### src/rtl/ram_dp.sv
// Single-clock simple dual-port RAM with byte enables, a self-clearing
// sequencer (reset release or init pulse), configurable read latency and read-during-write mode.
module ram_dp #(
  parameter int BIT = 16,
  parameter int SZB = 4,
  parameter int RDW = 0,
  parameter int LAT = 1
) (
  input  logic               clock,
  input  logic               reset,
  input  logic               init,
  output logic               busy,
  input  logic               we,
  input  logic [BIT/8-1:0]   be,
  input  logic [SZB-1:0]     waddr,
  input  logic [BIT-1:0]     d,
  input  logic               re,
  input  logic [SZB-1:0]     raddr,
  output logic [BIT-1:0]     q,
  output logic               q_valid
);

  localparam int NB    = BIT / 8;
  localparam int DEPTH = 1 << SZB;
  localparam logic [SZB-1:0] CNT_MAX = {SZB{1'b1}};
  localparam logic [SZB-1:0] CNT_ONE = SZB'(1'b1);

  typedef enum logic [0:0] {
    CLEAR = 1'b0,
    IDLE  = 1'b1
  } state_t;

  state_t         state_r;
  state_t         state_nx_s;
  logic [SZB-1:0] cnt_r;
  logic [SZB-1:0] cnt_nx_s;

  logic [BIT-1:0] mem_r [DEPTH];

  logic           clr_we_s;
  logic           wr_acc_s;
  logic           rd_acc_s;
  logic [BIT-1:0] wr_word_s;
  logic [BIT-1:0] rd_word_s;
  logic [BIT-1:0] q_r;
  logic           qv_r;

  // Byte-lane merge: lanes with en set take the new byte, others keep the old one.
  function automatic logic [BIT-1:0] merge_bytes(
    input logic [BIT-1:0] old_w,
    input logic [BIT-1:0] new_w,
    input logic [NB-1:0]  en
  );
    logic [BIT-1:0] res;
    res = old_w;
    for (int k = 0; k < NB; k++) begin
      if (en[k]) begin
        res[8*k +: 8] = new_w[8*k +: 8];
      end else begin
        res[8*k +: 8] = old_w[8*k +: 8];
      end
    end
    return res;
  endfunction

  // Sequencer state and clear counter.
  always_ff @(posedge clock or negedge reset) begin
    if (!reset) begin
      state_r <= CLEAR;
      cnt_r   <= {SZB{1'b0}};
    end else begin
      state_r <= state_nx_s;
      cnt_r   <= cnt_nx_s;
    end
  end

  // Next-state logic: CLEAR walks every address once, IDLE waits for init.
  always_comb begin
    state_nx_s = state_r;
    cnt_nx_s   = cnt_r;
    case (state_r)
      CLEAR: begin
        cnt_nx_s = cnt_r + CNT_ONE;
        if (cnt_r == CNT_MAX) begin
          state_nx_s = IDLE;
        end else begin
          state_nx_s = CLEAR;
        end
      end
      IDLE: begin
        if (init) begin
          state_nx_s = CLEAR;
          cnt_nx_s   = {SZB{1'b0}};
        end else begin
          state_nx_s = IDLE;
          cnt_nx_s   = cnt_r;
        end
      end
      default: begin
        state_nx_s = CLEAR;
        cnt_nx_s   = {SZB{1'b0}};
      end
    endcase
  end

  // Clear writes are held off while reset is asserted so the array is only touched by the sequence proper.
  assign clr_we_s  = (state_r == CLEAR) && reset;
  assign wr_acc_s  = (state_r == IDLE) && we;
  assign rd_acc_s  = (state_r == IDLE) && re;
  assign wr_word_s = merge_bytes(mem_r[waddr], d, be);
  assign busy      = (state_r == CLEAR);

  // Same-address bypass returns the merged word only in write-first mode.
  always_comb begin
    rd_word_s = mem_r[raddr];
    if ((RDW == 1) && wr_acc_s && (waddr == raddr)) begin
      rd_word_s = wr_word_s;
    end else begin
      rd_word_s = mem_r[raddr];
    end
  end

  // Storage array: no reset, zeroed only by the clear sequence.
  always_ff @(posedge clock) begin
    if (clr_we_s) begin
      mem_r[cnt_r] <= {BIT{1'b0}};
    end else if (wr_acc_s) begin
      mem_r[waddr] <= wr_word_s;
    end
  end

  generate
    if (LAT == 2) begin : g_lat2
      logic [BIT-1:0] p_r;
      logic           pv_r;

      // Two-stage read path: capture stage then output register.
      always_ff @(posedge clock or negedge reset) begin
        if (!reset) begin
          p_r  <= {BIT{1'b0}};
          pv_r <= 1'b0;
          q_r  <= {BIT{1'b0}};
          qv_r <= 1'b0;
        end else begin
          pv_r <= rd_acc_s;
          if (rd_acc_s) begin
            p_r <= rd_word_s;
          end
          qv_r <= pv_r;
          if (pv_r) begin
            q_r <= p_r;
          end
        end
      end
    end else begin : g_lat1
      // Single-stage read path; q holds between accepted reads.
      always_ff @(posedge clock or negedge reset) begin
        if (!reset) begin
          q_r  <= {BIT{1'b0}};
          qv_r <= 1'b0;
        end else begin
          qv_r <= rd_acc_s;
          if (rd_acc_s) begin
            q_r <= rd_word_s;
          end
        end
      end
    end
  endgenerate

  assign q       = q_r;
  assign q_valid = qv_r;

endmodule

### config.mk
export PLATFORM = ihp-sg13g2
export DESIGN_NAME = ram_dp
export DESIGN_NICKNAME = d
export VERILOG_FILES = /design/src/rtl/ram_dp.sv
export SDC_FILE = /design/constraint.sdc
export NUM_CORES = 1
export LEC_CHECK = 0
export BUFFER_PORTS_ARGS = -buffer_cell sg13g2_buf_2
export CAP_MARGIN = 20
export CORE_MARGIN = 30
export CORE_UTILIZATION = 55
export CTS_CLUSTER_DIAMETER = 80
export DETAILED_ROUTE_END_ITERATION = 8
export GPL_ROUTABILITY_DRIVEN = 0
export HOLD_SLACK_MARGIN = 0.06
export MAX_ROUTING_LAYER = Metal4
export PLACE_DENSITY_LB_ADDON = 0.2
export SLEW_MARGIN = 30
export SYNTH_ARGS = -nofsm -noshare
export SYNTH_HDL_FRONTEND = slang
export SYNTH_SLANG_ARGS = --single-unit
### constraint.sdc
create_clock -name clock -period 1.65 [get_ports clock]
set_input_delay 0.33 -clock clock [delete_from_list [all_inputs] [get_ports clock]]
set_output_delay 0.33 -clock clock [all_outputs]
set_load 0.01 [all_outputs]
==> impl_metrics.py <==
metrics = {
    "run_status": {
        "outcome": "finished clean",
    },
    "clock_network": {
        "clockRootBuffer": "buf_8",
        "cts_tree": "done",
        "clk_path_buf_depth": 3,
        "cts-buffers-inserted": 44,
        "clkSlewWorstSetupHoldPaths_ns": 0.02,
        "htreeDepth": 3,
        "clock_sinks": 278,
        "holdBufCountCts": 0,
        "clock_latency_ns": 0.31,
    },
    "die": {
        "fp-row-count": 55,
        "die_x_um": 269,
        "core_area_mm2": 0.0434,
        "num_tap_cells": 0,
        "die_h_um": 269,
        "start_util_pct": 55.6,
        "dieArea_mm2": 0.0726,
        "ios": 49,
    },
    "logic_synthesis": {
        "synth_comb_area_leader": "multiplexers",
        "yosysMostFrequentCell": "dfrbpq_1",
        "ys_ff_latch": 278,
        "synthSimpleGateAreaFrac_pct": 9.51,
        "syn_avg_cell_area_um2": 22.1,
        "synth.distinct_cells": 30,
        "synth-xor-area-share_pct": 0.180,
        "synthCells": 1093,
        "ys.flop_type": "dfrbpq_1",
        "ys_top_cells_by_area": "dfrbpq_1 56%, mux2_1 21%, o21ai_1 3.1%, nand2b_1 2.9%, mux4_1 2.8%",
        "yosysTopAreaCell": "dfrbpq_1",
        "synthMuxAreaShare_pct": 23.5,
        "netlist.area_leader.share_pct": 56.4,
        "synth-compound-area-share_pct": 5.76,
        "ys_seq_area_share_pct": 56.4,
        "yosysWarnings": 1,
        "synth_common_cells": "278 x dfrbpq_1, 275 x mux2_1, 83 x o21ai_1",
        "syn_area_mm2": 0.0241,
    },
    "worst_setup_path": {
        "critPathMaxStageDelay_ns": 0.25,
        "worstSetupPathType": "reg -> reg",
        "critical_path.slowest_cell": "dfrbpq_1",
        "required_ns": 1.84,
        "crit_path_start_kind": "flop",
        "arrival_ns": 1.73,
        "crit_fanout": 8,
        "cp_cell_sequence": "and2_2 -> nand3_1 -> nand2_2 -> buf_4 -> buf_1 -> nand4_1 -> buf_2 -> mux2_1",
        "end_kind": "flop",
    },
    "finish": {
        "drive_gt1_share_pct": 11.8,
        "area_growth_pct": 20.3,
        "nets": 1515,
        "diodes": 0,
    },
    "timing": {
        "max-slew-margin-rel_pct": 86.4,
        "finalHoldViolCount": 0,
        "fin_crit_sh_pct": 93.4,
        "worst_pin_slew_ns": 0.340,
        "finalSetupViolCount": 0,
        "hold-worst-slack_ns": 0.250,
        "drv_fanout": 0,
        "skew_ns": 0.00808,
        "tns_ns": 0,
        "period_needed_ns": 1.54,
        "finalMaxSlewViolations": 0,
        "fmax_mhz": 649,
    },
    "flow_run": {
        "timing.max_cap.violations": 0,
    },
    "power": {
        "power_density_mw_per_mm2": 683,
        "leakage_nw": 1100,
        "ir_drop_mv": 8.68,
    },
    "grt": {
        "track_usage_pct": 11.3,
        "antenna_found_initial": 0,
        "grt_pass1_vias": 9551,
        "overflow": 0,
        "grt_max_degree": 9,
        "grt_pass1_wl_um": 68200,
    },
    "drt": {
        "drtAntennaViolNets": 0,
        "remaining_drc_errors": 0,
        "avgRoutedWirePerCell_um": 30.4,
        "drt-metal2-wl_um": 23400,
        "drt_iter0_markers": 324,
        "wirelength_um": 45300,
        "wl_metal4_um": 783,
        "vias": 8858,
        "route.metal3.wl_um": 21200,
        "first_pass_iters": 4,
        "viasPerCell": 5.95,
    },
    "placement": {
        "dp_hpwl_um": 33700,
        "port_buffers": 48,
    },
    "hold_path": {
        "hold_path_class": "in -> reg",
    },
}
layer usage:
metal   part of all wire [%]  vias up  GRT usage (%)
Metal5                     0        -              -
Metal4                   1.7        0              0
Metal3                    47      154           14.0
Metal2                    52     4049           19.0
Metal1                     -     4655              -
final timing paths:
check,start,to,slack [ns],cells after the start
worst max-delay path,state_r,mem_r[13][10],0.11,8
worst min-delay path,init,state_r,0.25,3
worst max register to register,state_r,mem_r[13][10],0.11,8
worst min register to register,mem_r[3][13],mem_r[3][13],0.31,1
max in group asynchronous,reset,q[7],0.41,5
min in group asynchronous,reset,cnt_r[2],0.40,2
flip-flops by register name, summed over array words and instances (netlist names):
register	cells
q_valid	1
q	16
mem_r	256
cnt_r	4
state_r	1
area by class of cell:
cell class / count / area (µm²)
clock buffers: 49 / 2030
repair buffers: 213 / 2080
inverters: 4 / 21.8
fillers: 1951 / 14400
clock inverters: 2 / 10.9
flip-flops and latches: 278 / 13600
multi-input cells: 687 / 9420
tie cells: 256 / 1860
where the power goes:
group	total (mW)	internal [mW]	switching (mW)
clock	5.92	3.91	2.01
combinational	2.91	1.53	1.38
sequential	11.0	10.6	0.394
placed cells by master, fill, tap and decap left out:
cell type  count
buf_4         18
and2_2         1
dfrbpq_1     278
buf_8         24
buf_16        40
a21oi_1       16
nor4_1         5
nor4_2         3
mux2_2         1
nor2_1        22
xnor2_1        1
o21ai_1       83
nand2_1       34
and2_1        23
nand3_1       38
mux2_1       274
or4_1          1
mux4_1        18
buf_2         85
nand2_2        2
a221oi_1       9
tiehi        256
xor2_1         2
a22oi_1       32
inv_1          6
nor2b_1        6
a21oi_2        1
nand2b_1      76
nand3b_1       8
buf_1         95
or2_1          1
nor2_2         1
nand4_1       29
critical path: cells and delay by family, from the launching register on:
| family | cells | cell delay (ns) |
|---|---|---|
| AND/OR/NAND/NOR | 4 | 0.53 |
| buffers and inverters | 3 | 0.46 |
| flip-flops | 1 | 0.25 |
| multiplexers | 1 | 0.17 |
cells by family after synthesis:
family | Yosys count
xor+xnor | 3
other cells | 1
simple gates | 250
buf+inv | 127
compound gates | 141
flops | 278
mux | 293
per-stage QoR:
stage	setup WS [ns]	area (µm²)	power, mW	util [%]	std cells
5_1_grt	-0.0102	29000	20.4	66.9	1489
4_1_cts	0.0501	29000	19.8	66.8	1487
2_1_floorplan	0.195	26000	13.1	-	1348
6_report	0.108	29000	19.8	66.9	1489
3_5_place_dp	-0.0502	26900	13.9	62.1	1436
3_3_place_gp	-0.00875	26900	13.8	62.1	1436
what timing repair did:
item                       CTS  global route
setup endpoints to repair    0            72
gates resized for setup      0             8
setup buffers                0             2
Note: power is estimated with default switching activity, not from simulation.
